This run uses the IHP SG13G2 PDK with a modified .lib file. The gates' delay, capacitance and power values were changed, so the results differ from those of the original IHP SG13G2. The other PDK files (.lef, .gds, wire RC) are unchanged.

`config.mk`:
```
export PLATFORM = ihp-sg13g2
export DESIGN_NAME = multicycle_sequencer
export DESIGN_NICKNAME = d
export VERILOG_FILES = /design/src/rtl/multicycle_sequencer_pkg.sv /design/src/rtl/multicycle_sequencer_sat_counter.sv /design/src/rtl/multicycle_sequencer.sv
export SDC_FILE = /design/constraint.sdc
export NUM_CORES = 1
export LEC_CHECK = 0
export BUFFER_PORTS_ARGS = -buffer_cell sg13g2_buf_2
export CORE_MARGIN = 22
export CORE_UTILIZATION = 57
export CTS_BUF_LIST = sg13g2_buf_16
export DETAILED_ROUTE_END_ITERATION = 10
export GPL_TIMING_DRIVEN = 0
export LIB_FILES = /design/modified/sg13g2_stdcell_typ_1p20V_25C.lib
export PLACE_DENSITY = 0.87
export REMOVE_ABC_BUFFERS = 1
export SYNTH_ARGS = -nofsm -noshare
export SYNTH_HDL_FRONTEND = slang
export SYNTH_HIERARCHICAL = 1
export SYNTH_SLANG_ARGS = --single-unit
```
`constraint.sdc`:
```
create_clock -name clk -period 1.23 [get_ports clk]
set_input_delay 0.1845 -clock clk [delete_from_list [all_inputs] [get_ports clk]]
set_output_delay 0.1845 -clock clk [all_outputs]
set_load 0.02 [all_outputs]
```
`src/rtl/multicycle_sequencer_pkg.sv`:
```
// Shared sequencer state encodings and state-width constant.
package multicycle_sequencer_pkg;

  localparam int STATE_W = 3;

  typedef enum logic [STATE_W-1:0] {
    ST_FETCH     = 3'd0,
    ST_DECODE    = 3'd1,
    ST_EXECUTE   = 3'd2,
    ST_WRITEBACK = 3'd3,
    ST_HALT      = 3'd4
  } state_e;

endpackage

```
`src/rtl/multicycle_sequencer_sat_counter.sv`:
```
// Saturating up-counter: increments on inc, holds at all-ones, sync reset to 0.
// One-cycle latency from inc to count; never wraps.
module sat_counter #(
  parameter int WIDTH = 16
) (
  input  logic             clk,
  input  logic             reset,
  input  logic             inc,
  output logic [WIDTH-1:0] count
);

  logic [WIDTH-1:0] count_q, count_d;

  always_comb begin
    count_d = count_q;
    if (inc && (count_q != '1)) begin
      count_d = count_q + WIDTH'(1);
    end
  end

  always_ff @(posedge clk) begin
    if (reset) begin
      count_q <= '0;
    end else begin
      count_q <= count_d;
    end
  end

  assign count = count_q;

endmodule

```
`src/rtl/multicycle_sequencer.sv`:
```
// Multicycle FETCH/DECODE/EXECUTE/WRITEBACK sequencer with HALT; 4 cycles per instruction minimum.
// Stalls in FETCH until mem_ack and in EXECUTE until exec_done.
module multicycle_sequencer
  import multicycle_sequencer_pkg::*;
#(
  parameter int                ADDR_W   = 8,
  parameter int                OP_W     = 8,
  parameter logic [ADDR_W-1:0] RESET_PC = '0,
  parameter int                CNT_W    = 16
) (
  input  logic               clk,
  input  logic               reset,
  input  logic [OP_W-1:0]    instr,
  input  logic               mem_ack,
  input  logic               exec_done,
  input  logic               branch_taken,
  input  logic [ADDR_W-1:0]  branch_target,
  input  logic               halt_req,
  input  logic               run,
  output logic               mem_req,
  output logic               decode_en,
  output logic               exec_en,
  output logic               wb_en,
  output logic               halted,
  output logic               retired,
  output logic [ADDR_W-1:0]  pc,
  output logic [OP_W-1:0]    ir,
  output logic [STATE_W-1:0] state,
  output logic [CNT_W-1:0]   instr_count
);

  state_e            state_q, state_d;
  logic [ADDR_W-1:0] pc_q, pc_d;
  logic [OP_W-1:0]   ir_q, ir_d;

  always_comb begin
    state_d = state_q;
    pc_d    = pc_q;
    ir_d    = ir_q;
    case (state_q)
      ST_FETCH: begin
        if (mem_ack) begin
          ir_d    = instr;
          pc_d    = pc_q + ADDR_W'(1);
          state_d = ST_DECODE;
        end
      end
      ST_DECODE: state_d = ST_EXECUTE;
      ST_EXECUTE: begin
        // Halt wins over a simultaneous branch and leaves pc pointing past the halt.
        if (exec_done) begin
          if (halt_req) begin
            state_d = ST_HALT;
          end else begin
            if (branch_taken) begin
              pc_d = branch_target;
            end
            state_d = ST_WRITEBACK;
          end
        end
      end
      ST_WRITEBACK: state_d = ST_FETCH;
      ST_HALT: begin
        if (run) begin
          state_d = ST_FETCH;
        end
      end
      default: state_d = ST_FETCH;
    endcase
  end

  always_ff @(posedge clk) begin
    if (reset) begin
      state_q <= ST_FETCH;
      pc_q    <= RESET_PC;
      ir_q    <= '0;
    end else begin
      state_q <= state_d;
      pc_q    <= pc_d;
      ir_q    <= ir_d;
    end
  end

  assign mem_req   = (state_q == ST_FETCH);
  assign decode_en = (state_q == ST_DECODE);
  assign exec_en   = (state_q == ST_EXECUTE);
  assign wb_en     = (state_q == ST_WRITEBACK);
  assign retired   = (state_q == ST_WRITEBACK);
  assign halted    = (state_q == ST_HALT);
  assign pc        = pc_q;
  assign ir        = ir_q;
  assign state     = state_q;

  sat_counter #(
    .WIDTH (CNT_W)
  ) u_instr_cnt (
    .clk   (clk),
    .reset (reset),
    .inc   (retired),
    .count (instr_count)
  );

endmodule
```
`ihp-sg13g2_excerpts/config.mk`:
```
# Excerpt of ihp-sg13g2/config.mk
# The design's config.mk overrides what is set with ?=.
export DONT_USE_CELLS += \
sg13g2_lgcp_1 \
sg13g2_sighold \
sg13g2_slgcp_1 \
sg13g2_dfrbp_2
export IO_PLACER_V ?= Metal2
export IO_PLACER_H ?= Metal3
export MIN_ROUTING_LAYER    ?= Metal2
export MAX_ROUTING_LAYER    ?= Metal5
```
`ihp-sg13g2_excerpts/tech.lef`:
```
# Excerpt of ihp-sg13g2/lef/sg13g2_tech.lef
LAYER Metal1
  TYPE ROUTING ;
  DIRECTION HORIZONTAL ;
  PITCH 0.42 ;
  WIDTH 0.16 ;
END Metal1
LAYER Metal2
  TYPE ROUTING ;
  DIRECTION VERTICAL ;
  PITCH 0.48 ;
  WIDTH 0.20 ;
END Metal2
LAYER Metal3
  TYPE ROUTING ;
  DIRECTION HORIZONTAL ;
  PITCH 0.42 ;
  WIDTH 0.20 ;
END Metal3
LAYER Metal4
  TYPE ROUTING ;
  DIRECTION VERTICAL ;
  PITCH 0.48 ;
  WIDTH 0.20 ;
END Metal4
LAYER Metal5
  TYPE ROUTING ;
  DIRECTION HORIZONTAL ;
  PITCH 0.42 ;
  WIDTH 0.20 ;
END Metal5
# Excerpt of ihp-sg13g2/lef/sg13g2_stdcell.lef
SITE CoreSite
  CLASS CORE ;
  SIZE 0.48 BY 3.78 ;
END CoreSite
```
`ihp-sg13g2_excerpts/setRC.tcl`:
```
# Excerpt of ihp-sg13g2/setRC.tcl
# kohm/um and pF/um, for estimates until the routed wires are extracted.
set_layer_rc -layer Metal2 -resistance 2.53519E-03 -capacitance 1.69121E-04
set_layer_rc -layer Metal3 -resistance 1.54329E-03 -capacitance 1.82832E-04
set_layer_rc -layer Metal4 -resistance 6.31424E-04 -capacitance 1.66454E-04
set_layer_rc -layer Metal5 -resistance 6.84051E-04 -capacitance 8.57431E-05
set_wire_rc -signal -resistance 2.07259E-03 -capacitance 1.73072E-04
set_wire_rc -clock -resistance 2.48603E-03 -capacitance 1.44812E-04
```
`ihp-sg13g2_excerpts/modified/cells.lib`:
```
/* modified .lib: these are not the original PDK's values */
/* An excerpt, not the whole library; the values are the modified ones that the flow read. It holds,
   for a selection of cell families, the type with the most total area after synthesis (run 1). Some
   cells of the worst setup path after synthesis (run 1) are included. Some of that path's arcs have
   their delay table, with only the index points near the path's slews and loads. Where several
   tables fit an arc's edges, the slowest sets its delay; tables that set no delay on this path are
   left out. The other tables are samples, cut to their first index points. Other cells, attributes
   and tables are omitted. */
/* /design/modified/sg13g2_stdcell_typ_1p20V_25C.lib (modified) */
library (sg13g2_stdcell_typ_1p20V_25C) {
  delay_model : table_lookup;
  capacitive_load_unit (1,pf);
  leakage_power_unit : "1pW";
  time_unit : "1ns";
  voltage_unit : "1V";
  nom_voltage : 1.2;
  power_lut_template (POWER_7x7ds1) {
    variable_1 : input_transition_time;
    variable_2 : total_output_net_capacitance;
  }
  lu_table_template (TIMING_DELAY_7x7ds1) {
    variable_1 : input_net_transition;
    variable_2 : total_output_net_capacitance;
  }
  power_lut_template (passive_POWER_7x1ds1) {
    variable_1 : input_transition_time;
  }
  cell (sg13g2_a21o_1) {
    area : 12.7008;
    pin (X) {
      direction : "output";
      function : "((A1*A2)+B1)";
      max_capacitance : 0.3;
      timing () {
        related_pin : "A2";
        timing_sense : positive_unate;
        timing_type : combinational;
        when : "!B1";
        cell_fall (TIMING_DELAY_7x7ds1) {
          index_1 ("0.0186, 0.0966, 0.174");
          index_2 ("0.001, 0.0234");
          values ( \
            "0.0915032, 0.15018", \
            "0.119942, 0.179217", \
            "0.139733, 0.200261" \
          );
        }
      }
    }
    pin (A1) {
      direction : "input";
      capacitance : 0.00288063;
    }
    pin (A2) {
      direction : "input";
      capacitance : 0.00297578;
    }
    pin (B1) {
      direction : "input";
      capacitance : 0.00278953;
    }
  }
  cell (sg13g2_a21oi_1) {
    area : 9.072;
    cell_leakage_power : 49.2251;
    pin (Y) {
      direction : "output";
      function : "!((A1*A2)+B1)";
      max_capacitance : 0.3;
      internal_power () {
        related_pin : "B1";
        rise_power (POWER_7x7ds1) {
          index_1 ("0.0186, 0.0966");
          index_2 ("0.001, 0.0234, 0.039");
          values ( \
            "0.00200635, 0.00240666, 0.00236973", \
            "0.00195317, 0.00218401, 0.00222698" \
          );
        }
      }
    }
    pin (A1) {
      direction : "input";
      capacitance : 0.00319476;
    }
    pin (A2) {
      direction : "input";
      capacitance : 0.00323246;
    }
    pin (B1) {
      direction : "input";
      capacitance : 0.00305099;
    }
  }
  cell (sg13g2_and2_1) {
    area : 9.072;
    cell_leakage_power : 99.0792;
    pin (X) {
      direction : "output";
      function : "(A*B)";
      max_capacitance : 0.3;
    }
    pin (A) {
      direction : "input";
      capacitance : 0.00241543;
    }
    pin (B) {
      direction : "input";
      capacitance : 0.00240931;
    }
  }
  cell (sg13g2_and4_1) {
    area : 14.5152;
    pin (X) {
      direction : "output";
      function : "(A*B*C*D)";
      max_capacitance : 0.3;
      timing () {
        related_pin : "D";
        timing_sense : positive_unate;
        timing_type : combinational;
        cell_rise (TIMING_DELAY_7x7ds1) {
          index_1 ("0.0186, 0.0966, 0.174");
          index_2 ("0.001, 0.0234");
          values ( \
            "0.113132, 0.180237", \
            "0.135771, 0.203187", \
            "0.152399, 0.220662" \
          );
        }
      }
    }
    pin (A) {
      direction : "input";
      capacitance : 0.00225128;
    }
    pin (B) {
      direction : "input";
      capacitance : 0.002371;
    }
    pin (C) {
      direction : "input";
      capacitance : 0.00236663;
    }
    pin (D) {
      direction : "input";
      capacitance : 0.00237419;
    }
  }
  cell (sg13g2_buf_4) {
    area : 14.5152;
    cell_leakage_power : 118.074;
    pin (X) {
      direction : "output";
      function : "A";
      max_capacitance : 1.2;
      timing () {
        related_pin : "A";
        timing_sense : positive_unate;
        timing_type : combinational;
        cell_rise (TIMING_DELAY_7x7ds1) {
          index_1 ("0.0186, 0.0966, 0.174");
          index_2 ("0.001, 0.0936");
          values ( \
            "0.0439349, 0.0908126", \
            "0.0697884, 0.117399", \
            "0.0880828, 0.137227" \
          );
        }
      }
    }
    pin (A) {
      direction : "input";
      capacitance : 0.00377619;
    }
  }
  cell (sg13g2_dfrbpq_1) {
    area : 48.9888;
    cell_leakage_power : 357.361;
    pin (Q) {
      direction : "output";
      function : "IQ";
      max_capacitance : 0.3;
      timing () {
        related_pin : "CLK";
        timing_sense : non_unate;
        timing_type : rising_edge;
        cell_rise (TIMING_DELAY_7x7ds1) {
          index_1 ("0.0186, 0.0966, 0.174");
          index_2 ("0.001, 0.0234, 0.039");
          values ( \
            "0.0812822, 0.115209, 0.137733", \
            "0.100819, 0.135045, 0.15763", \
            "0.114167, 0.14833, 0.170909" \
          );
        }
      }
    }
    pin (CLK) {
      direction : "input";
      capacitance : 0.00282507;
      internal_power () {
        rise_power (passive_POWER_7x1ds1) {
          index_1 ("0.0186, 0.0966, 0.174");
          values ( \
            "0.00994212, 0.00959445, 0.00961821" \
          );
        }
      }
    }
    pin (D) {
      direction : "input";
      capacitance : 0.00144801;
    }
    pin (RESET_B) {
      direction : "input";
      capacitance : 0.00518839;
    }
    ff (IQ,IQN) {
      clear : "RESET_B'";
      clocked_on : "CLK";
      next_state : "D";
    }
  }
  cell (sg13g2_inv_1) {
    area : 5.4432;
    cell_leakage_power : 23.9412;
    pin (Y) {
      direction : "output";
      function : "!(A)";
      max_capacitance : 0.3;
      timing () {
        related_pin : "A";
        timing_sense : negative_unate;
        timing_type : combinational;
        cell_rise (TIMING_DELAY_7x7ds1) {
          index_1 ("0.0186, 0.0966, 0.174");
          index_2 ("0.001, 0.0234");
          values ( \
            "0.0189195, 0.0781051", \
            "0.0366467, 0.117189", \
            "0.0455026, 0.148148" \
          );
        }
      }
    }
    pin (A) {
      direction : "input";
      capacitance : 0.00283878;
    }
  }
  cell (sg13g2_mux2_1) {
    area : 18.144;
    cell_leakage_power : 83.7553;
    pin (X) {
      direction : "output";
      function : "(!S*A0)+(S*A1)";
      max_capacitance : 0.3;
      timing () {
        related_pin : "A0";
        timing_sense : positive_unate;
        timing_type : combinational;
        cell_rise (TIMING_DELAY_7x7ds1) {
          index_1 ("0.0186, 0.0966, 0.174");
          index_2 ("0.001, 0.0234, 0.039");
          values ( \
            "0.0699862, 0.132546, 0.171869", \
            "0.101446, 0.1643, 0.203709", \
            "0.122854, 0.1865, 0.226035" \
          );
        }
      }
    }
    pin (A0) {
      direction : "input";
      capacitance : 0.00225225;
    }
    pin (A1) {
      direction : "input";
      capacitance : 0.00233653;
    }
    pin (S) {
      direction : "input";
      capacitance : 0.00409075;
    }
  }
  cell (sg13g2_nand2_1) {
    area : 7.2576;
    cell_leakage_power : 43.8726;
    pin (Y) {
      direction : "output";
      function : "!(A*B)";
      max_capacitance : 0.3;
    }
    pin (A) {
      direction : "input";
      capacitance : 0.00207787;
    }
    pin (B) {
      direction : "input";
      capacitance : 0.00214425;
    }
  }
  cell (sg13g2_nand4_1) {
    area : 10.8864;
    pin (Y) {
      direction : "output";
      function : "!(A*B*C*D)";
      max_capacitance : 0.3;
      timing () {
        related_pin : "D";
        timing_sense : negative_unate;
        timing_type : combinational;
        cell_fall (TIMING_DELAY_7x7ds1) {
          index_1 ("0.0186, 0.0966");
          index_2 ("0.001, 0.0234, 0.039");
          values ( \
            "0.0447964, 0.140881, 0.207057", \
            "0.0587488, 0.156592, 0.222963" \
          );
        }
      }
    }
    pin (A) {
      direction : "input";
      capacitance : 0.00206714;
    }
    pin (B) {
      direction : "input";
      capacitance : 0.00216744;
    }
    pin (C) {
      direction : "input";
      capacitance : 0.00218093;
    }
    pin (D) {
      direction : "input";
      capacitance : 0.00215952;
    }
  }
  cell (sg13g2_nor2_1) {
    area : 7.2576;
    cell_leakage_power : 42.291;
    pin (Y) {
      direction : "output";
      function : "!(A+B)";
      max_capacitance : 0.3;
      timing () {
        related_pin : "A";
        timing_sense : negative_unate;
        timing_type : combinational;
        cell_rise (TIMING_DELAY_7x7ds1) {
          index_1 ("0.0186, 0.0966");
          index_2 ("0.001, 0.0234");
          values ( \
            "0.0343973, 0.141792", \
            "0.0538007, 0.167313" \
          );
        }
      }
    }
    pin (A) {
      direction : "input";
      capacitance : 0.00218929;
    }
    pin (B) {
      direction : "input";
      capacitance : 0.00210172;
    }
  }
  cell (sg13g2_o21ai_1) {
    area : 9.072;
    cell_leakage_power : 73.4512;
    pin (Y) {
      direction : "output";
      function : "!((A1+A2)*B1)";
      max_capacitance : 0.3;
      timing () {
        related_pin : "A1";
        timing_sense : negative_unate;
        timing_type : combinational;
        cell_rise (TIMING_DELAY_7x7ds1) {
          index_1 ("0.0186, 0.0966");
          index_2 ("0.001, 0.0234, 0.039");
          values ( \
            "0.0608258, 0.203501, 0.301195", \
            "0.086767, 0.232989, 0.330942" \
          );
        }
      }
      internal_power () {
        related_pin : "B1";
        rise_power (POWER_7x7ds1) {
          index_1 ("0.0186, 0.0966, 0.174");
          index_2 ("0.001, 0.0234");
          values ( \
            "0.00198506, 0.00258703", \
            "0.00180529, 0.00231037", \
            "0.00197909, 0.00214082" \
          );
        }
      }
    }
    pin (A1) {
      direction : "input";
      capacitance : 0.00337155;
    }
    pin (A2) {
      direction : "input";
      capacitance : 0.0033406;
    }
    pin (B1) {
      direction : "input";
      capacitance : 0.00320963;
    }
  }
  cell (sg13g2_or2_1) {
    area : 9.072;
    cell_leakage_power : 67.788;
    pin (X) {
      direction : "output";
      function : "(A+B)";
      max_capacitance : 0.3;
      timing () {
        related_pin : "A";
        timing_sense : positive_unate;
        timing_type : combinational;
        cell_rise (TIMING_DELAY_7x7ds1) {
          index_1 ("0.0186, 0.0966");
          index_2 ("0.001, 0.0234");
          values ( \
            "0.030438, 0.0660641", \
            "0.0505064, 0.0864151" \
          );
        }
      }
    }
    pin (A) {
      direction : "input";
      capacitance : 0.00244406;
    }
    pin (B) {
      direction : "input";
      capacitance : 0.00227415;
    }
  }
  cell (sg13g2_tiehi) {
    area : 7.2576;
    cell_leakage_power : 23.8071;
    pin (L_HI) {
      direction : "output";
      function : "1";
    }
  }
}
```
# results with the modified .lib
# ---- Word-level counts from Yosys, hierarchy flattened
# Cells that the tools add are included.
# W data, S select, Z words.
dict set report classes {
  n_eq_ne 10
  addsub 2
  mux 10
  n_reduce_logical 6
}
# cell count
set op_table {}
lappend op_table {{$mux W8} 4}
lappend op_table {{$add A16 B1 Y16 const B} 1}
lappend op_table {{$ne A16 B16 Y1 const B} 1}
lappend op_table {{$pmux W8 S2} 1}
lappend op_table {{$mux W3} 4}
lappend op_table {{$pmux W3 S4} 1}
lappend op_table {{$ne A2 B2 Y1 const B} 5}
lappend op_table {{$add A8 B1 Y8 const B} 1}
lappend op_table {{$eq A3 B2 Y1 const B} 2}
lappend op_table {{$reduce_and A5 Y1} 1}
lappend op_table {{$eq A3 B1 Y1 const B} 1}
lappend op_table {{$eq A3 B3 Y1 const B} 1}
lappend op_table {{$logic_not A3 Y1} 1}
lappend op_table {{$reduce_and A3 Y1} 1}
lappend op_table {{$reduce_and A2 Y1} 1}
lappend op_table {{$reduce_bool A2 Y1} 1}
lappend op_table {{$logic_and A1 B1 Y1} 1}
dict set report totals {
  register_bits 35
  word_cells 32
  out_inout_bits 41
  in_bits 23
}

# ---- Depth between registers and ports, before layout
# Gate-level depths: netlist (run 1).
dict set report depth {
  ltp_word 4
  mapped_depth 7
  mapped_depth_nobuf 6
}

# ---- Hierarchy
# Netlist (run 1), hierarchy kept.
# module cells_per_inst instances area_per_inst_um2 seq_area_each_um2
set by_module_without_submodules {}
lappend by_module_without_submodules {multicycle_sequencer 129 1 1953.9 930.8}
lappend by_module_without_submodules {sat_counter 97 1 1569.5 783.8}

# ---- Least setup slack after synthesis (run 1)
# Ideal clock, no wire load.
dict set report synth_timing {
  kind {register -> register}
  start {register state_q[1], in the netlist state[1]}
  end {register u_instr_cnt.count_q[6], in the netlist u_instr_cnt/count[6]}
  period_less_slack_ps 834
  required_time_ps 1167
  path_slack_ps 396
  t_arrival_ps 771
  stages_incl_launch_ff 7
  setup_ps 63
  path_buffers 1
  path_cell_list {dfrbpq_1 -> buf_4 -> and3_1 -> and4_1 -> nand4_1 -> a21o_1 -> a21oi_1}
}
dict set report synth_via {
  elab_chain_cells 2
}
# element line
set synth_rtl {}
lappend synth_rtl {{start: declaration} multicycle_sequencer.sv:32} ;# state_e state_q, state_d;
lappend synth_rtl {{start signal: assignment} multicycle_sequencer.sv:78} ;# state_q <= state_d;
lappend synth_rtl {{$eq A3 B2 Y1} multicycle_sequencer.sv:88} ;# assign retired = (state_q == ST_WRITEBACK);
lappend synth_rtl {{net retired} multicycle_sequencer.sv:25} ;# output logic retired,
lappend synth_rtl {{$logic_and A1 B1 Y1} multicycle_sequencer_sat_counter.sv:16} ;# if (inc && (count_q != '1)) begin
lappend synth_rtl {{end signal: assignment} multicycle_sequencer_sat_counter.sv:25} ;# count_q <= count_d;
lappend synth_rtl {{end: declaration} multicycle_sequencer_sat_counter.sv:12} ;# logic [WIDTH-1:0] count_q, count_d;
# The timed path passes the listed nets, and every way through them passes these cells.
# A chain may end at the register's enable or synchronous reset.

# ---- Final worst setup path (run 1)
dict set report layout_timing {
  start {register state_q[1], in the netlist state[1]}
  end {register pc_q[6], in the netlist pc[6]}
}
dict set report layout_via {
  elab_chain_cells 3
  word_cells_on_any_way 9
  cone_classes {5 x eq/ne; 1 x mux; 3 x reduce/logical}
}
# element line
set layout_rtl {}
lappend layout_rtl {{$eq A3 B2 Y1 or $logic_not A3 Y1 (tied branches)} multicycle_sequencer.sv:40} ;# case (state_q)
lappend layout_rtl {{$ne A2 B2 Y1 (no line) or $reduce_bool A2 Y1 (tied branches)} -}
lappend layout_rtl {{$reduce_and A5 Y1 (no line)} -}
lappend layout_rtl {{end signal: assignment} multicycle_sequencer.sv:79} ;# pc_q <= pc_d;
lappend layout_rtl {{end: declaration} multicycle_sequencer.sv:33} ;# logic [ADDR_W-1:0] pc_q, pc_d;
# Parallel ways exist; a longest one is shown, timed or not.

# ---- Use of the excerpt's cells after synthesis (run 1)
# cell_type count total_area_um2
set synth_cell_usage {}
lappend synth_cell_usage {dfrbpq_1 35 1714.6}
lappend synth_cell_usage {a21oi_1 25 226.8}
lappend synth_cell_usage {o21ai_1 23 208.7}
lappend synth_cell_usage {nand2_1 23 166.9}
lappend synth_cell_usage {nor2_1 15 108.9}
lappend synth_cell_usage {mux2_1 5 90.7}
lappend synth_cell_usage {and2_1 9 81.6}
lappend synth_cell_usage {nand4_1 7 76.2}
lappend synth_cell_usage {inv_1 12 65.3}
lappend synth_cell_usage {and4_1 4 58.1}
lappend synth_cell_usage {buf_4 3 43.5}
lappend synth_cell_usage {or2_1 2 18.1}
lappend synth_cell_usage {tiehi 2 14.5}
lappend synth_cell_usage {a21o_1 1 12.7}
lappend synth_cell_usage {{other types (19)} 60 636.6}
lappend synth_cell_usage {total 226 3523.3}

# ---- Worst setup path after synthesis (run 1), arc by arc
# Ideal clock, no wire load.
dict set report synth_launch {
  kind {register -> register}
  launch_clk_at_ns 0.0000
}
# cell_type pins edges in_slew_ns fanout output_load_pF arc_delay_ns t_out_ns
set synth_arcs {}
lappend synth_arcs {dfrbpq_1 CLK->Q rise->rise 0.0000 5 0.0301 0.1201 0.1201}
lappend synth_arcs {buf_4 A->X rise->rise 0.0675 10 0.0244 0.0721 0.1922}
lappend synth_arcs {and3_1 C->X rise->rise 0.0267 7 0.0352 0.1740 0.3662}
lappend synth_arcs {and4_1 D->X rise->rise 0.1260 5 0.0136 0.1802 0.5465}
lappend synth_arcs {nand4_1 D->Y rise->fall 0.0645 2 0.0049 0.0699 0.6164}
lappend synth_arcs {a21o_1 A2->X fall->fall 0.0534 1 0.0030 0.1094 0.7258}
lappend synth_arcs {a21oi_1 B1->Y fall->rise 0.0254 1 0.0014 0.0448 0.7706}
dict set report synth_capture {
  t_arrival_ns 0.7706
  required_time_ns 1.1670
  path_slack_ns 0.3965
}

# results with the modified .lib
==> flow_metrics.py, run 1 <==
metrics = {
    "timing": {
        "slew_headroom_pct": 89.6,
        "finalSetupViolations": 0,
        "worstMarginPinSlew_ns": 0.260,
        "rsz0062_at_grt": "false",
        "fmax_mhz": 1050,
        "hold_viol": 0,
        "tns_ns": 0,
        "drv_fanout": 0,
        "drv_slew": 0,
        "min_period_ns": 0.950,
        "clock_skew_ns": 0.00796,
        "min_period_over_period_pct": 77.2,
    },
    "global_routing": {
        "grt_use_total_pct": 7.43,
        "grtUsagemetal4_pct": 0,
        "grtUsagemetal2_pct": 21.1,
        "grt_pass1_wl_um": 12400,
        "antenna_found_initial": 0,
        "gr-max-usage-layer": "Metal2",
        "grt_start_max_net_pins": 9,
        "overflow": 0,
        "grt_pass1_vias": 1857,
        "gr-usage-metal3_pct": 10.1,
    },
    "yosys": {
        "seq_area_frac_synth_pct": 48.7,
        "synth_area_um2": 3520,
        "ys_seq_elements": 35,
        "avgSynthCellArea_um2": 15.6,
        "yosys.area.top_type": "dfrbpq_1",
        "yosysWarnings": 4,
        "netlist_instances": 226,
        "synth.top_cell.area_share_pct": 48.7,
        "synth-main-ff-cell": "dfrbpq_1",
        "synth.distinct_cells": 33,
        "ys_top_cells_by_area": "dfrbpq_1 49%, a21oi_1 6.4%, o21ai_1 5.9%",
    },
    "cts": {
        "h-tree-depth": 3,
        "cts_tree": "done",
        "clock_latency_ns": 0.10,
        "cts_root_buf": "buf_16",
        "cts-buffers-inserted": 9,
        "cts_sinks": 35,
        "cts-resized-gates": 0,
        "clk_pin_slew_ns": 0.01,
        "ctsLongestPathBuffers": 2,
        "cts_setup_buffers": 0,
        "cts_hold_buf": 0,
    },
    "drt": {
        "wl_per_cell_um": 23.5,
        "wl_um": 7950,
        "route.metal4.wl_um": 168,
        "wl_metal2_um": 4730,
        "drc": 0,
        "vias": 1865,
        "via_per_inst": 5.52,
        "ant_nets": 0,
        "firstDrtPassIters": 4,
        "drt_iter0_markers": 80,
        "dr_wl_metal3_um": 3050,
    },
    "pwr": {
        "power_density_nw_per_um2": 628,
        "clkPwrFrac_pct": 42.9,
        "power.net_switching_w": 0.000571,
        "p_leak_nw": 47.8,
        "p_comb_share_pct": 8.0,
        "internal_power_w": 0.00241,
        "p_seq_share_pct": 49.0,
        "swShare_pct": 19.2,
        "ir_drop_mv": 6.89,
    },
    "final_layout": {
        "stdcell_area_um2": 4740,
        "synthToLayoutAreaGrowth_pct": 34.6,
        "drive_gt1_share_pct": 23.4,
        "nFillCells": 264,
        "fin_nets": 358,
        "diodes": 0,
    },
    "die": {
        "row_count": 20,
        "n_tap_cell": 0,
        "dieArea_um2": 15000,
        "start_util_pct": 59.6,
        "core_um2": 5910,
        "pin_count": 64,
        "dieHeight_um": 123,
        "die_w_um": 123,
    },
    "placed_design": {
        "placed_cell_area_um2": 4310,
        "routabilityCongestion": 0.525,
        "portBuffers": 63,
        "dp_hpwl_um": 6080,
    },
    "setup_path": {
        "crit_family": "compound AO/OA/AOI/OAI gates",
        "start_kind": "flop",
        "path_max_fanout": 8,
        "crit_top_cell": "buf_1",
        "crit_chain": "buf_1 > buf_1 > nand2_1 > a221oi_1 > buf_1 > nand2_2 > o21ai_1",
        "cp.arrival_ns": 0.97,
        "required_ns": 1.25,
        "cpPeakStageDelay_ns": 0.25,
        "crit_path_end_kind": "flop",
        "path_class": "flop to flop",
        "crit_slowest_cell": "a221oi_1",
        "path_buf_inv": 3,
    },
    "hold_path": {
        "holdCritPathClass": "flop to flop",
    },
    "outcome": {
        "status": "completed",
    },
    "job": {
        "drv_cap": 0,
    },
}
==> sequential cells by signal, summed over array words and instances (netlist names) <==
register and count:
ir 8, pc 8, u_instr_cnt/count 16, state 3
==> Yosys cell counts, types with 2 or more instances <==
library cell	n
buf_2	2
nand3_1	13
a21oi_1	25
or2_1	2
nand4_1	7
inv_1	12
mux2_1	5
o21ai_1	23
nor2_1	15
buf_1	4
nand2_1	23
nor2b_1	6
and3_1	4
nor4_1	3
nand3b_1	2
nand2b_1	4
nor3_1	7
a22oi_1	6
and4_1	4
dfrbpq_1	35
tiehi	2
and2_1	9
buf_4	3
==> area by class of cell <==
class,instances,area (µm²),area share (%)
tie cells,35,254,5.36
flip-flops and latches,35,1710,36.2
clock inverters,5,27.2,0.574
inverters,12,65.3,1.38
repair buffers,75,659,13.9
multi-input cells,167,1610,34.0
clock buffers,9,408,8.61
==> placed cells by master (no fill, tap or decap), types with 12 or more instances in the layout <==
master / count
a21oi_1: 25
nor2_1: 15
nand2_1: 23
inv_1: 17
tiehi: 35
o21ai_1: 23
buf_2: 63
buf_1: 12
dfrbpq_1: 35
nand3_1: 13
==> worst paths after layout <==
| check | start | end | slack [ns] | cells after the start |
|---|---|---|---|---|
| worst min register to register | pc[7] | pc[7] | 0.16 | 2 |
| worst max-delay path | state[1] | pc[6] | 0.28 | 7 |
| worst min-delay path | pc[7] | pc[7] | 0.16 | 2 |
| worst max register to register | state[1] | pc[6] | 0.28 | 7 |
==> power groups by stage <==
stage                     registers [W]  clock network, W  logic, W
final                           0.00146           0.00128  0.000239
after global routing            0.00146           0.00133  0.000268
after CTS                       0.00146           0.00130  0.000238
after detailed placement        0.00147                 0  0.000235
after global placement          0.00147                 0  0.000212
after floorplan                 0.00148                 0  0.000108
==> worst min-delay path: stages (launching register included) <==
cell      delay [ns]
dfrbpq_1        0.09
nand3_1         0.02
o21ai_1         0.03
==> stage by stage <==
stage	setup slack [ns]	std cells	hold WS, ns	power [W]	util, %
after floorplan	0.362	249	0.176	0.00159	-
after global placement	0.148	312	0.157	0.00168	71.3
after detailed placement	0.299	324	0.157	0.00170	72.8
after CTS	0.292	338	0.162	0.00300	80.2
after global routing	0.173	338	0.156	0.00306	80.2
final	0.280	338	0.162	0.00298	80.2
==> layer usage <==
layer	part of all wire, %	vias up
Metal3	38	37
Metal1	-	1017
Metal4	2.1	0
Metal5	0	-
Metal2	60	811
==> cells by family after synthesis <==
kind of cell / share of synthesized area [%]
AND/OR/NAND/NOR: 28.3
AO/OA/AOI/OAI: 15.0
flip-flops: 48.7
buffers and inverters: 5.10
multiplexers: 2.57
other: 0.412
(Power assumes the default switching activity.)
==> run 2, diff against run 1 <==
--- a/config.mk
+++ b/config.mk
@@ -7,12 +7,12 @@
 export LEC_CHECK = 0
 export BUFFER_PORTS_ARGS = -buffer_cell sg13g2_buf_2
 export CORE_MARGIN = 22
-export CORE_UTILIZATION = 57
+export CORE_UTILIZATION = 52
 export CTS_BUF_LIST = sg13g2_buf_16
 export DETAILED_ROUTE_END_ITERATION = 10
 export GPL_TIMING_DRIVEN = 0
 export LIB_FILES = /design/modified/sg13g2_stdcell_typ_1p20V_25C.lib
-export PLACE_DENSITY = 0.87
+export PLACE_DENSITY = 0.8
 export REMOVE_ABC_BUFFERS = 1
 export SYNTH_ARGS = -nofsm -noshare
 export SYNTH_HDL_FRONTEND = slang
==> constraint.sdc (replaced) <==
create_clock -name clk -period 0.92 [get_ports clk]
set_input_delay 0.138 -clock clk [delete_from_list [all_inputs] [get_ports clk]]
set_output_delay 0.138 -clock clk [all_outputs]
set_load 0.02 [all_outputs]
# results with the modified .lib
==> run 2 against run 1 <==
Worst setup slack got worse by 0.21 ns. Sequential power rose by 34%. Non-clock buffer count did not move. Highest routed layer unchanged.
==> flow_metrics.py, run 2 (same netlist as run 1, synthesis figures left out) <==
metrics = {
    "cts": {
        "cts-buffers-inserted": 9,
        "cts_root_buf": "buf_16",
        "cts_sinks": 35,
        "h-tree-depth": 3,
        "cts_setup_buffers": 0,
        "ctsLongestPathBuffers": 2,
        "clock_latency_ns": 0.09,
        "cts_tree": "done",
        "clk_pin_slew_ns": 0.01,
        "cts_hold_buf": 0,
    },
    "global_routing": {
        "grt_use_total_pct": 6.99,
        "grt_pass1_vias": 1896,
        "grt_start_max_net_pins": 9,
        "grt_pass1_wl_um": 12300,
        "overflow": 0,
        "antenna_found_initial": 0,
    },
    "die": {
        "n_tap_cell": 0,
        "dieArea_um2": 16000,
        "dieHeight_um": 126,
        "row_count": 21,
        "core_um2": 6520,
        "pin_count": 64,
        "die_w_um": 126,
        "start_util_pct": 54.1,
    },
    "setup_path": {
        "path_buf_inv": 1,
        "path_max_fanout": 7,
        "cp.arrival_ns": 0.88,
        "crit_slowest_cell": "and4_1",
        "crit_path_end_kind": "flop",
        "required_ns": 0.95,
        "start_kind": "flop",
        "cpPeakStageDelay_ns": 0.19,
        "path_class": "flop to flop",
        "crit_family": "simple AND/OR/NAND/NOR gates",
        "crit_chain": "buf_1 > and3_2 > and4_1 > nand4_1 > a21o_1 > a21oi_1",
    },
    "final_layout": {
        "final_cells": 338,
        "synthToLayoutAreaGrowth_pct": 34.6,
        "drive_gt1_share_pct": 23.7,
        "diodes": 0,
        "fin_nets": 358,
        "final_common_cell": "buf_2",
        "final_cell_mix": "63 x buf_2, 35 x dfrbpq_1, 35 x tiehi",
        "nFillCells": 302,
        "largest_register_ffs": 16,
        "stdcell_area_um2": 4740,
    },
    "drt": {
        "drt_iter0_markers": 103,
        "wl_per_cell_um": 23.4,
        "firstDrtPassIters": 4,
        "wl_um": 7920,
        "via_per_inst": 5.72,
        "vias": 1933,
        "drc": 0,
        "ant_nets": 0,
    },
    "timing": {
        "clock_skew_ns": 0.00250,
        "worstMarginPinSlew_ns": 0.260,
        "slew_headroom_pct": 89.6,
        "tns_ns": 0,
        "min_period_over_period_pct": 91.9,
        "hold_viol": 0,
        "min_period_ns": 0.846,
        "fin_ws_ns": 0.0744,
        "drv_fanout": 0,
        "rsz0062_at_grt": "false",
        "finalSetupViolations": 0,
        "drv_slew": 0,
        "fmax_mhz": 1180,
    },
    "placed_design": {
        "placed_cell_area_um2": 4310,
        "routabilityCongestion": 0.510,
        "portBuffers": 63,
        "pre_cts_slack_ns": 0.0659,
        "dp.cells": 324,
        "dp_hpwl_um": 6180,
    },
    "pwr": {
        "power_density_nw_per_um2": 840,
        "ir_drop_mv": 6.87,
        "finalPower_w": 0.00398,
        "p_leak_nw": 63.4,
    },
    "outcome": {
        "status": "completed",
    },
    "job": {
        "drv_cap": 0,
    },
    "hold_path": {
        "holdCritPathClass": "primary input to flop",
    },
}
-- run 2: power breakdown --
group | total (W) | switching [W] | internal (W)
Combinational | 0.000317 | 0.000201 | 0.000116
Sequential | 0.00195 | 0.0000266 | 0.00192
Clock | 0.00171 | 0.000535 | 0.00118
Total | 0.00398 | 0.000762 | 0.00322
-- run 2: cell type report --
| cell class | count | area [µm²] | share of cell area (%) |
|---|---|---|---|
| Tie cell | 35 | 254 | 5.36 |
| Multi-Input combinational cell | 167 | 1610 | 34.0 |
| Timing Repair Buffer | 75 | 659 | 13.9 |
| Clock inverter | 5 | 27.2 | 0.574 |
| Sequential cell | 35 | 1710 | 36.2 |
| Clock buffer | 9 | 408 | 8.61 |
| Inverter | 12 | 65.3 | 1.38 |
-- run 2: worst reg2reg max path, stage by stage, from the launching register on --
cell,delay [ns]
dfrbpq_1,0.09
buf_1,0.07
and3_2,0.16
and4_1,0.19
nand4_1,0.10
a21o_1,0.12
a21oi_1,0.05
-- run 2: per-layer routing --
metal | wire, µm | part of all wire (%) | vias to the layer above | GRT usage, %
Metal1 | - | - | 1010 | -
Metal2 | 4500 | 57 | 873 | 19.4
Metal3 | 3250 | 41 | 50 | 9.85
Metal4 | 177 | 2.2 | 0 | 0
Metal5 | 0 | 0 | - | 0
-- run 2: what timing repair did --
action                                 4_1_cts  5_1_grt
endpoints found under the hold margin        0        0
setup endpoints to repair                    0        1
resized for setup                            0        1
-- run 2: worst paths after layout --
path,end,startpoint,cells after the start,slack (ns)
worst max-delay path,u_instr_cnt/count[6],state[1],6,0.07
worst min-delay path,ir[4],instr[4],3,0.15
worst max register to register,u_instr_cnt/count[6],state[1],6,0.07
worst min register to register,ir[4],ir[4],2,0.16
-- run 2: stage by stage --
stage / util, % / hold slack, ns
finish: 72.8 / 0.154
global route: 72.8 / 0.149
CTS: 72.8 / 0.146
detailed placement: 66.1 / 0.164
global placement: 64.8 / 0.156
floorplan: - / 0.172
==> run 3, diff against run 2 <==
--- a/config.mk
+++ b/config.mk
@@ -7,12 +7,12 @@
 export LEC_CHECK = 0
 export BUFFER_PORTS_ARGS = -buffer_cell sg13g2_buf_2
 export CORE_MARGIN = 22
-export CORE_UTILIZATION = 52
-export CTS_BUF_LIST = sg13g2_buf_16
+export CORE_UTILIZATION = 54
+export CTS_BUF_LIST = sg13g2_buf_4 sg13g2_buf_8
 export DETAILED_ROUTE_END_ITERATION = 10
 export GPL_TIMING_DRIVEN = 0
 export LIB_FILES = /design/modified/sg13g2_stdcell_typ_1p20V_25C.lib
-export PLACE_DENSITY = 0.8
+export PLACE_DENSITY = 0.83
 export REMOVE_ABC_BUFFERS = 1
 export SYNTH_ARGS = -nofsm -noshare
 export SYNTH_HDL_FRONTEND = slang
# results with the modified .lib
==> run 3 against run 2 <==
Global-route usage shrank 0.089 points. Critical path depth stayed put. Core utilization is 2.6 points lower. Critical endpoint unchanged. Wire length fell by 5.1%.
==> flow_metrics.py, run 3 (same netlist as run 1, synthesis figures left out) <==
metrics = {
    "cts": {
        "cts-buffers-inserted": 9,
        "cts_sinks": 35,
        "ctsLongestPathBuffers": 2,
        "clk_pin_slew_ns": 0.03,
        "h-tree-depth": 3,
        "cts_tree": "done",
        "cts_root_buf": "buf_4",
        "clock_latency_ns": 0.13,
    },
    "final_layout": {
        "nFillCells": 330,
        "synthToLayoutAreaGrowth_pct": 27.4,
        "final_cells": 341,
        "diodes": 0,
        "stdcell_area_um2": 4490,
        "final_core_utilization_pct": 70.2,
        "fin_nets": 361,
        "drive_gt1_share_pct": 23.8,
        "largest_register_ffs": 16,
        "final_common_cell": "buf_2",
        "final_cell_mix": "65 x buf_2, 35 x dfrbpq_1, 35 x tiehi",
    },
    "timing": {
        "min_period_over_period_pct": 92.1,
        "fmax_mhz": 1180,
        "worstMarginPinSlew_ns": 0.244,
        "hold_viol": 0,
        "finalSetupViolations": 0,
        "rsz0062_at_grt": "false",
        "min_period_ns": 0.847,
        "slew_headroom_pct": 90.3,
        "drv_fanout": 0,
        "clock_skew_ns": 0.00390,
        "fin_ws_ns": 0.0725,
        "drv_slew": 0,
    },
    "placed_design": {
        "placed_cell_area_um2": 4310,
        "portBuffers": 63,
        "dp_hpwl_um": 5860,
        "routabilityCongestion": 0.513,
        "dp.cells": 324,
        "pre_cts_slack_ns": 0.0798,
    },
    "drt": {
        "wl_um": 7520,
        "vias": 1918,
        "drc": 0,
        "firstDrtPassIters": 4,
        "via_per_inst": 5.62,
        "wl_per_cell_um": 22.0,
        "drt_iter0_markers": 163,
        "ant_nets": 0,
    },
    "job": {
        "drv_cap": 0,
    },
    "die": {
        "dieHeight_um": 125,
        "die_w_um": 125,
        "dieArea_um2": 15600,
        "start_util_pct": 55.0,
        "n_tap_cell": 0,
        "core_um2": 6400,
        "row_count": 21,
        "pin_count": 64,
    },
    "setup_path": {
        "path_max_fanout": 7,
        "ff2ff_setup_slack_ns": 0.07,
        "r2r_cells": 6,
        "cp.arrival_ns": 0.91,
        "path_class": "flop to flop",
        "crit_path_start": "state[1]",
        "worst_r2r_endpoint": "u_instr_cnt/count[6]",
        "required_ns": 0.99,
        "crit_path_end_kind": "flop",
        "worst_r2r_startpoint": "state[1]",
        "start_kind": "flop",
        "crit_path_end": "u_instr_cnt/count[6]",
    },
    "global_routing": {
        "overflow": 0,
        "grt_pass1_vias": 1865,
        "grt_pass1_wl_um": 11800,
        "grt_use_total_pct": 6.90,
        "antenna_found_initial": 0,
        "grt_start_max_net_pins": 9,
    },
    "pwr": {
        "power_density_nw_per_um2": 657,
        "ir_drop_mv": 5.33,
        "p_leak_nw": 62.6,
        "finalPower_w": 0.00295,
    },
    "outcome": {
        "status": "completed",
    },
    "hold_path": {
        "holdCritPathClass": "primary input to flop",
    },
}
run 3: per-stage QoR:
step                      TNS, ns  hold slack [ns]
final                           0            0.112
after global routing            0            0.103
after CTS                       0            0.107
after detailed placement        0            0.160
after global placement     -0.877            0.153
after floorplan                 0            0.172
run 3: report_power, final:
group          switching (W)  internal [W]  total [W]
clock network       0.000374      0.000308   0.000682
registers          0.0000256       0.00192    0.00194
logic               0.000202      0.000122   0.000325
total               0.000601       0.00235    0.00295
run 3: final cells by class:
| cell class | count | area, µm² | area share (%) |
|---|---|---|---|
| flip-flops and latches | 35 | 1710 | 38.2 |
| multi-input cells | 167 | 1610 | 36.0 |
| repair buffers | 78 | 684 | 15.2 |
| tie cells | 35 | 254 | 5.66 |
| clock buffers | 9 | 131 | 2.91 |
| inverters | 12 | 65.3 | 1.45 |
| clock inverters | 5 | 27.2 | 0.606 |
run 3: critical path, stage by stage, from the launching register on:
cell	delay, ns
dfrbpq_1	0.09
buf_1	0.06
and3_1	0.18
and4_1	0.20
nand4_1	0.08
a21o_1	0.11
a21oi_1	0.05
run 3: per-layer routing:
layer,GRT usage (%),routed length (µm),share of wire (%)
Metal5,0,0,0
Metal4,0,191,2.5
Metal3,9.61,3020,40
Metal2,19.2,4300,57
run 3: worst min path at each step:
| stage | start | end | slack [ns] | cells after the start |
|---|---|---|---|---|
| CTS | instr[7] | ir[7] | 0.11 | 3 |
| finish | instr[7] | ir[7] | 0.11 | 3 |
| floorplan | reset | ir[0] | 0.17 | 1 |
| detailed placement | state[2] | state[1] | 0.16 | 1 |
| global route | instr[7] | ir[7] | 0.10 | 3 |
| global placement | state[2] | state[1] | 0.15 | 1 |
run 3: timing repair:
action,in CTS,in global routing
setup buffers,0,3
endpoints found under the setup margin,0,3
hold buffers,0,0
gates resized for setup,0,1
